<file path="config.mk">
export PLATFORM = asap7
export DESIGN_NAME = keypad_bcd_reader
export DESIGN_NICKNAME = d
export VERILOG_FILES = /design/src/rtl/keypad_bcd_reader.sv
export SDC_FILE = /design/constraint.sdc
export NUM_CORES = 1
export LEC_CHECK = 0
export ABC_AREA = 1
export BUFFER_PORTS_ARGS = -buffer_cell BUFx2_ASAP7_75t_R
export CORE_MARGIN = 1.5
export CORE_UTILIZATION = 29
export CORNER = TC
export CTS_CLUSTER_DIAMETER = 20
export DETAILED_ROUTE_END_ITERATION = 10
export GPL_TIMING_DRIVEN = 1
export SYNTH_ARGS = -nofsm -noshare
export SYNTH_HDL_FRONTEND = slang
export SYNTH_SLANG_ARGS = --single-unit
</file>
<file path="constraint.sdc">
# times in ps, capacitances in fF
create_clock -name clk -period 825 [get_ports clk]
set_clock_uncertainty 10 [all_clocks]
set_input_delay 82.5 -clock clk [delete_from_list [all_inputs] [get_ports clk]]
set_output_delay 82.5 -clock clk [all_outputs]
set_load 0.5 [all_outputs]
</file>
<file path="src/rtl/keypad_bcd_reader.sv">
// 4x4 keypad scanner/debouncer assembling decimal presses into packed BCD; `KEYPAD_IRQ_EN adds Key_IRQ.
// Latency: key accepted DEBOUNCE_SCANS frames after press; register effects one cycle after accept.
// Backpressure: none; Key_Ready is sticky until Keypad_RE, and a new '#' overwrites Keypad_Data.
module keypad_bcd_reader #(
   parameter int SCAN_DIV       = 50000,
   parameter int DEBOUNCE_SCANS = 4
) (
   input  logic        clk,
   input  logic        rst,
   input  logic [3:0]  Col_Sense,
   input  logic        Keypad_RE,
   input  logic        Keypad_Clear,
   output logic [3:0]  Row_Control,
   output logic [31:0] Entry_Data,
   output logic [31:0] Keypad_Data,
   output logic        Key_Ready,
   output logic [3:0]  Key_Code,
   output logic [3:0]  Digit_Count
`ifdef KEYPAD_IRQ_EN
   ,
   output logic        Key_IRQ
`endif
);

   localparam int            CW        = (SCAN_DIV > 1) ? $clog2(SCAN_DIV) : 1;
   localparam logic [CW-1:0] SCAN_LAST = CW'(SCAN_DIV - 1);
   localparam logic [3:0]    DB_N      = 4'(DEBOUNCE_SCANS);
   localparam logic [3:0]    KEY_STAR  = 4'hE;
   localparam logic [3:0]    KEY_HASH  = 4'hF;

   typedef enum logic [1:0] {IDLE, PRESS_DB, HELD, REL_DB} state_t;

   logic [3:0]    col_s1, col_s2;
   logic [CW-1:0] scan_cnt;
   logic [1:0]    row_idx;
   logic [15:0]   frame;
   logic          frame_vld;

   state_t     state, state_nx;
   logic [3:0] db_cnt, db_cnt_nx, cnt_inc;
   logic [3:0] cand, cand_nx;
   logic       accept, accept_nx;

   logic [3:0] res_key;
   logic       res_none;
   logic [4:0] n_low;

   function automatic logic [3:0] key_map(input logic [3:0] idx);
      case (idx)
         4'd0:  key_map = 4'h1;
         4'd1:  key_map = 4'h2;
         4'd2:  key_map = 4'h3;
         4'd3:  key_map = 4'hA;
         4'd4:  key_map = 4'h4;
         4'd5:  key_map = 4'h5;
         4'd6:  key_map = 4'h6;
         4'd7:  key_map = 4'hB;
         4'd8:  key_map = 4'h7;
         4'd9:  key_map = 4'h8;
         4'd10: key_map = 4'h9;
         4'd11: key_map = 4'hC;
         4'd12: key_map = 4'hE;
         4'd13: key_map = 4'h0;
         4'd14: key_map = 4'hF;
         default: key_map = 4'hD;
      endcase
   endfunction

   assign Row_Control = ~(4'b0001 << row_idx);

   // Columns are sampled in the last cycle of each row period, long after the synchronizer settles.
   always_ff @(posedge clk) begin
      if (!rst) begin
         col_s1    <= 4'hF;
         col_s2    <= 4'hF;
         scan_cnt  <= '0;
         row_idx   <= 2'd0;
         frame     <= 16'hFFFF;
         frame_vld <= 1'b0;
      end else begin
         col_s1    <= Col_Sense;
         col_s2    <= col_s1;
         frame_vld <= 1'b0;
         if (scan_cnt == SCAN_LAST) begin
            scan_cnt                  <= '0;
            row_idx                   <= row_idx + 2'd1;
            frame[{row_idx, 2'b00} +: 4] <= col_s2;
            frame_vld                 <= (row_idx == 2'd3);
         end else begin
            scan_cnt <= scan_cnt + 1'b1;
         end
      end
   end

   always_comb begin
      n_low   = 5'd0;
      res_key = 4'h0;
      for (int i = 0; i < 16; i++) begin
         if (!frame[i]) begin
            n_low   = n_low + 5'd1;
            res_key = key_map(4'(i));
         end
      end
      res_none = (n_low != 5'd1);
   end

   always_ff @(posedge clk) begin
      if (!rst) begin
         state  <= IDLE;
         db_cnt <= 4'd0;
         cand   <= 4'd0;
         accept <= 1'b0;
      end else begin
         state  <= state_nx;
         db_cnt <= db_cnt_nx;
         cand   <= cand_nx;
         accept <= accept_nx;
      end
   end

   always_comb begin
      state_nx  = state;
      db_cnt_nx = db_cnt;
      cand_nx   = cand;
      accept_nx = 1'b0;
      cnt_inc   = (db_cnt >= DB_N) ? DB_N : db_cnt + 4'd1;
      if (frame_vld) begin
         case (state)
            IDLE: if (!res_none) begin
               cand_nx   = res_key;
               db_cnt_nx = 4'd1;
               if (DB_N <= 4'd1) begin
                  accept_nx = 1'b1;
                  state_nx  = HELD;
               end else begin
                  state_nx = PRESS_DB;
               end
            end
            PRESS_DB: if (!res_none && res_key == cand) begin
               db_cnt_nx = cnt_inc;
               if (cnt_inc >= DB_N) begin
                  accept_nx = 1'b1;
                  state_nx  = HELD;
               end
            end else begin
               state_nx = IDLE;
            end
            HELD: if (res_none) begin
               db_cnt_nx = 4'd1;
               state_nx  = (DB_N <= 4'd1) ? IDLE : REL_DB;
            end
            REL_DB: if (res_none) begin
               db_cnt_nx = cnt_inc;
               if (cnt_inc >= DB_N) state_nx = IDLE;
            end else begin
               state_nx = HELD;
            end
            default: state_nx = IDLE;
         endcase
      end
   end

   // cand stays stable in HELD, so it names the accepted key during the accept cycle.
   always_ff @(posedge clk) begin
      if (!rst) begin
         Entry_Data  <= 32'h0;
         Keypad_Data <= 32'h0;
         Key_Ready   <= 1'b0;
         Key_Code    <= 4'h0;
         Digit_Count <= 4'd0;
      end else begin
         if (accept) Key_Code <= cand;
         if (accept && cand == KEY_HASH) Key_Ready <= 1'b1;
         else if (Keypad_RE)             Key_Ready <= 1'b0;
         if (accept && cand == KEY_HASH) begin
            Keypad_Data <= Entry_Data;
            Entry_Data  <= 32'h0;
            Digit_Count <= 4'd0;
         end else if (Keypad_Clear) begin
            Entry_Data  <= 32'h0;
            Digit_Count <= 4'd0;
         end else if (accept && cand <= 4'd9 && Digit_Count < 4'd8) begin
            Entry_Data  <= {Entry_Data[27:0], cand};
            Digit_Count <= Digit_Count + 4'd1;
         end else if (accept && cand == KEY_STAR && Digit_Count != 4'd0) begin
            Entry_Data  <= {4'h0, Entry_Data[31:4]};
            Digit_Count <= Digit_Count - 4'd1;
         end
      end
   end

`ifdef KEYPAD_IRQ_EN
   always_ff @(posedge clk) begin
      if (!rst) Key_IRQ <= 1'b0;
      else      Key_IRQ <= accept;
   end
`endif

endmodule

</file>
* Yosys cells after proc, flatten, opt, wreduce, memory -nomap -nowiden
Cells that the tools add are included.
** Cells by class
- Magnitude comparators :: 4
- Add/sub/neg operators :: 21
- Reduce and logical (&&, ||, !) cells :: 18
- Mux-type cells :: 53
- Bitwise gates (word level) :: 3
- Shift operators :: 3
- Eq/ne operators :: 15
** Operators with widths (count)
- $mux W4 :: 22
- $add A5 B1 Y5 const B :: 15
- $mux W5 :: 15
- $mux W32 :: 2
- $add A16 B1 Y16 const B :: 1
- $bwmux W16 :: 1
- $eq A16 B16 Y1 const B :: 1
- $pmux W4 S4 :: 1
- $shift A4 B6 Y16 const A :: 1
- $shiftx A4 B6 Y16 :: 1
- $mux W2 :: 6
- $reduce_and A5 Y1 :: 2
- $add A4 B1 Y4 const B :: 2
- $eq A4 B4 Y1 const B :: 2
- $ge A4 B3 Y1 const B :: 2
- $ne A2 B2 Y1 const B :: 4
- $pmux W2 S4 :: 1
- $eq A2 B2 Y1 const B :: 3
- $logic_and A1 B1 Y1 :: 6
- $ne A3 B3 Y1 const B :: 2
- $neg A4 Y6 :: 1
- $mux W1 :: 5
- $ne A5 B1 Y1 const B :: 1
- $eq A4 B4 Y1 :: 1
- 17 further kinds :: 19
** Storage, ports and cells
- Flip-flop bits (word level) :: 127
- Logic and storage cells :: 132

* Depth between registers and ports, before layout
- Depth after elaboration :: 36
- Gate-level depth with buffers :: 29
- Depth with buffers taken out :: 28

* Worst setup path before layout
Ideal clock, no wire load.
- Path kind :: register -> register
- Start point :: register frame[1]
- End point :: register cand[1]
- Required time :: 796.5 ps
- Buffers on the path :: 2
- Setup slack :: 11.8 ps
- Arrival :: 784.8 ps
- Clock period less this slack :: 813.2 ps
- Cell stages (with the launch flop) :: 29
- Cells stage by stage :: DFFHQNx1 -> NOR2x1 -> INVx1 -> NAND2x1 -> OAI21x1 -> AND2x2 -> FAx1 -> BUFx6f -> XOR2x2 -> NAND2x2 -> AOI21x1 -> OAI21x1 -> NAND2x1 -> FAx1 -> INVx1 -> FAx1 -> AND2x2 -> INVx1 -> NOR2x1 -> INVx2 -> AOI21x1 -> OAI21x1 -> NAND2x2 -> NAND3x2 -> NOR2x2 -> AND3x1 -> BUFx3 -> AOI21x1 -> OA21x2
** Between the ends
- Cells in the longest elaborated chain, start to end :: 32
- Elaborated cells between the ends (all ways) :: 47
** Ends and longest elaborated chain
- start: declaration :: line 36 : logic [15:0] frame;
- start signal: indexed assignment :: line 87 : frame[{row_idx, 2'b00} +: 4] <= col_s2;
- $mux W5 :: line 99 : if (!frame[i]) begin
- $add A5 B1 Y5 :: line 100 : n_low = n_low + 5'd1;
- $mux W5 :: line 99
- $add A5 B1 Y5 :: line 100
- $mux W5 :: line 99
- $add A5 B1 Y5 :: line 100
- $mux W5 :: line 99
- $add A5 B1 Y5 :: line 100
- [16 not listed]
- $mux W5 :: line 99
- $add A5 B1 Y5 :: line 100
- $mux W5 :: line 99
- $add A5 B1 Y5 :: line 100
- $mux W5 :: line 99
- $ne A5 B1 Y1 :: line 104 : res_none = (n_low != 5'd1);
- $not A1 Y1 (no source line)
- $reduce_and A3 Y1 (no source line)
- end signal: assignment :: line 116 : cand <= cand_nx;
- end: declaration :: line 41 : logic [3:0] cand, cand_nx;
Several ways; a longest one is shown, not always the timed one.
A chain may end at the register's enable or synchronous reset.

* Worst setup path after layout
- Start point :: register frame[1]
- End point :: register state[1]
** Between the ends
- Cells in the longest elaborated chain, start to end :: 34
- Elaborated cells between the ends (all ways) :: 56
** Ends and longest elaborated chain
- $mux W5 :: line 99
- $add A5 B1 Y5 :: line 100
- $mux W5 :: line 99
- $add A5 B1 Y5 :: line 100
- $mux W5 :: line 99
- $add A5 B1 Y5 :: line 100
- $mux W5 :: line 99
- $add A5 B1 Y5 :: line 100
- [18 not listed]
- $mux W5 :: line 99
- $add A5 B1 Y5 :: line 100
- $mux W5 :: line 99
- $ne A5 B1 Y1 :: line 104
- $logic_not A1 Y1 :: line 139 : PRESS_DB: if (!res_none && res_key == cand) begin
- $logic_and A1 B1 Y1 :: line 139
- $ne A3 B3 Y1 (no source line) / $mux W2 (equally long branches)
- $reduce_and A5 Y1 (no source line) / $pmux W2 S4 (equally long branches)
- end signal: assignment :: line 114 : state <= state_nx;
- end: declaration :: line 39 : state_t state, state_nx;
Several ways; a longest one is shown, not always the timed one.

==> metrics.txt <==
pre-CTS setup slack=-39.9 ps; largest family of logic cells by synthesized area=compound AO/OA/AOI/OAI gates; ys async rst share=0; Routability Congestion=0.535; worst vdd ir=0.00168 V; Req. time, crit path=880 ps; Remaining Overflow, GRT=0; Port Buffer Count=84; Worst R2R Start=frame[1]; Final Net Count=960; CTS tree=built; status=complete, no violations; final WL=2.04 mm; Rows=68; critical path startpoint category=flip-flop; worst slew pin tran=257 ps; clock latency on the worst-skew pair=85 ps; ratio of cells with drive above 1 in the final layout=0.365; vias per inst=6.42; number of CTS-inserted buffers=17; register area share after synthesis=0.363; die area=470 um^2; Setup CP Type=reg -> reg; pin count of the biggest net entering global routing=54; Mapped Cells=847; r2r setup slk=35 ps; max-slew violations=0; FF-to-FF path depth=26; gr usage total=0.0526; Int Pwr=0.315 mW; most common cell in the netlist=INVx1; first-pass GRT wire length=3.27 mm; antenna viol nets, final=0; Worst EP arrival=845 ps; Hold EP=col_s1[2]; post-route insts no fill=1095; Cell variety after synth=36; vias post-DR=7032; Worst Hold Launch=Col_Sense[2]; core region area=342 um^2; diodes inserted=0; DP HPWL=1.50 mm; Sink Count=126; top fanout value on the critical path=4; FMAX=1.27 GHz; clock tree buffer depth=2; Synth Flop Type=DFFHQNx1; placed cells=1044; max_cap viols=0; Clock transition at path regs=16 ps; adder-cell share of the synthesized area=0.0121; Root Buffer=BUFx4; Lkg Pwr=129 nW; vias in the first global route=6503; fin crit share=0.957; pwr/cell area=3450 nW/um^2; Initial Utilization=0.296; average cell area after synthesis=0.119 um^2; Yosys top cell area share=0.363; Die Y=21.7 um; final setup margin=35.2 ps; Filler Cells Inserted=1592; Hold Violations, Final=0; Relative slew margins=0.197; Worst Hold Class=in -> reg; Multi-input gate area=54.0 um^2; die width=21.7 um; Net Sw Power=0.0908 mW; Post-synth top cells=INVx1, DFFHQNx1, OA21x2, AO21x1, AND2x2; syn_nets=861; Synth Cell Area=101 um^2; Logic pwr share=0.019; crit path time final=790 ps; Clock power frac=0.532; Final Setup Violations=0; Post-route DRC=0; Worst Hold Depth=2; Switching Share=0.224; synth warn=1; critical path endpoint category=flip-flop; Yosys top cell by area=DFFHQNx1; io pins=85; #FFs+latches synth=126; largest cells by area after synthesis=DFFHQNx1, OA21x2, INVx1; DR iter-0 viols=114; Seq pwr share=0.450; area delta synth->final=16.2%; area share of and/or/nand/nor cells after synthesis=0.200; number of iterations in the first detailed-routing pass=4; FF+latch area=36.7 um^2; XOR/XNOR Fraction of Synth Area=0.0206; Compound-Gate Fraction of Synth Area=0.300; wire per inst=1.86 um; CTS H-tree depth=4; critical register-to-register path endpoint=state[1]; RSZ-0062 raised after global routing=yes
-- power by group through the flow --
stage	Clock, mW	Combinational [mW]	Sequential [mW]
after detailed placement	0	0.00752	0.188
after CTS	0.219	0.00755	0.183
after global routing	0.224	0.00800	0.182
after global placement	0	0.00751	0.188
after floorplan	0	0.00643	0.188
final	0.216	0.00751	0.183
-- state kept, by name (all words and copies together) (netlist names) --
name and count:
Keypad_Data 32, frame 16, Key_Code 4, cand 4, scan_cnt 16, db_cnt 3
col_s2 4, accept 1, state 2, frame_vld 1, row_idx 2, col_s1 4
Key_Ready 1, Digit_Count 4, Entry_Data 32
-- worst max-delay path, cell delays in order (launching register included) --
cell,delay (ps)
DFFHQNx1,62
NOR2x1,19
INVx1,15
BUFx3,21
OAI21x1,11
AND2x2,22
FAx1,40
BUFx3,28
XNOR2x2,41
NAND2x1,20
AOI21x1,22
OAI21x1,28
NAND2x1,17
FAx1,54
INVx1,24
FAx1,56
BUFx3,28
XOR2x2,38
FAx1,50
AOI21x1,34
NAND3x2,21
BUFx3,24
AOI21x1,13
AOI21x1,26
INVx2,16
OAI21x1,12
AOI21x1,14
-- worst max path at each step --
stage / startpoint / to / slack, ps / cells past startpoint
finish: frame[1] / state[1] / 35 / 26
global route: frame[1] / state[0] / -9 / 26
CTS: frame[0] / db_cnt[2] / 6 / 29
detailed placement: frame[0] / db_cnt[2] / -40 / 28
global placement: frame[0] / db_cnt[2] / -28 / 28
floorplan: frame[1] / cand[1] / 12 / 28
-- what timing repair did --
| item | 4_1_cts | 5_1_grt |
|---|---|---|
| hold buffers | 0 | 0 |
| setup endpoints to repair | 9 | 9 |
| pin swaps | 1 | 16 |
| resized for setup | 0 | 2 |
| setup buffers | 1 | 18 |
-- metal layers --
layer	part of all wire	vias up	global-route usage	wire, um
M7	0	-	0	0
M6	0	0	0	0
M5	0.024	0	0.0140	50
M4	0.056	69	0.0171	114
M3	0.49	240	0.104	990
M2	0.43	3806	0.120	885
M1	-	2917	-	-
-- cell usage in the layout, fill, tap and decap left out, drive strengths merged --
cell type	netlist	layout
INV	163	171
BUF	38	139
DFFHQN	126	126
OA21	98	98
AO21	72	72
AND2	57	57
NAND2	51	51
AOI21	46	46
NOR2	45	45
OAI21	44	44
AND3	26	26
AO22	17	17
OR3	14	14
XOR2	11	11
OA211	9	9
FA	6	6
NAND3	6	6
AND4	5	5
OR2	4	4
CKINVDC	0	3
XNOR2	2	2
OR4	2	2
NOR3	2	2
AND5	1	1
AOI211	1	1
OAI22	1	1
-- cell families (layout without fill, tap and decap cells) --
group | count (synthesis) | after routing
adder cells (fa/ha/maj) | 6 | 6
buffers and inverters | 201 | 313
flip-flops | 126 | 126
AO/OA/AOI/OAI | 288 | 288
AND/OR/NAND/NOR | 213 | 213
XOR/XNOR | 13 | 13
-- layout make-up --
type,count,area share
Clock buffer,21,0.0408
Clock inverter,11,0.0143
Inverter,163,0.0622
Multi-Input combinational cell,520,0.459
Sequential cell,126,0.312
Tap cell,136,0.0337
Timing Repair Buffer,118,0.0774
-- through the flow --
stage / setup TNS, ps / power, mW / util / instance area [um^2] / hold WS, ps
after floorplan: 0 / 0.195 / - / 101 / 35.7
after global placement: -214 / 0.196 / 0.320 / 109 / 35.8
after CTS: 0 / 0.409 / 0.339 / 116 / 6.28
after detailed placement: -321 / 0.196 / 0.320 / 109 / 36.0
final: 0 / 0.406 / 0.344 / 118 / 10.2
after global routing: -30.1 / 0.415 / 0.344 / 118 / 4.86
(Power assumes the default switching activity.)
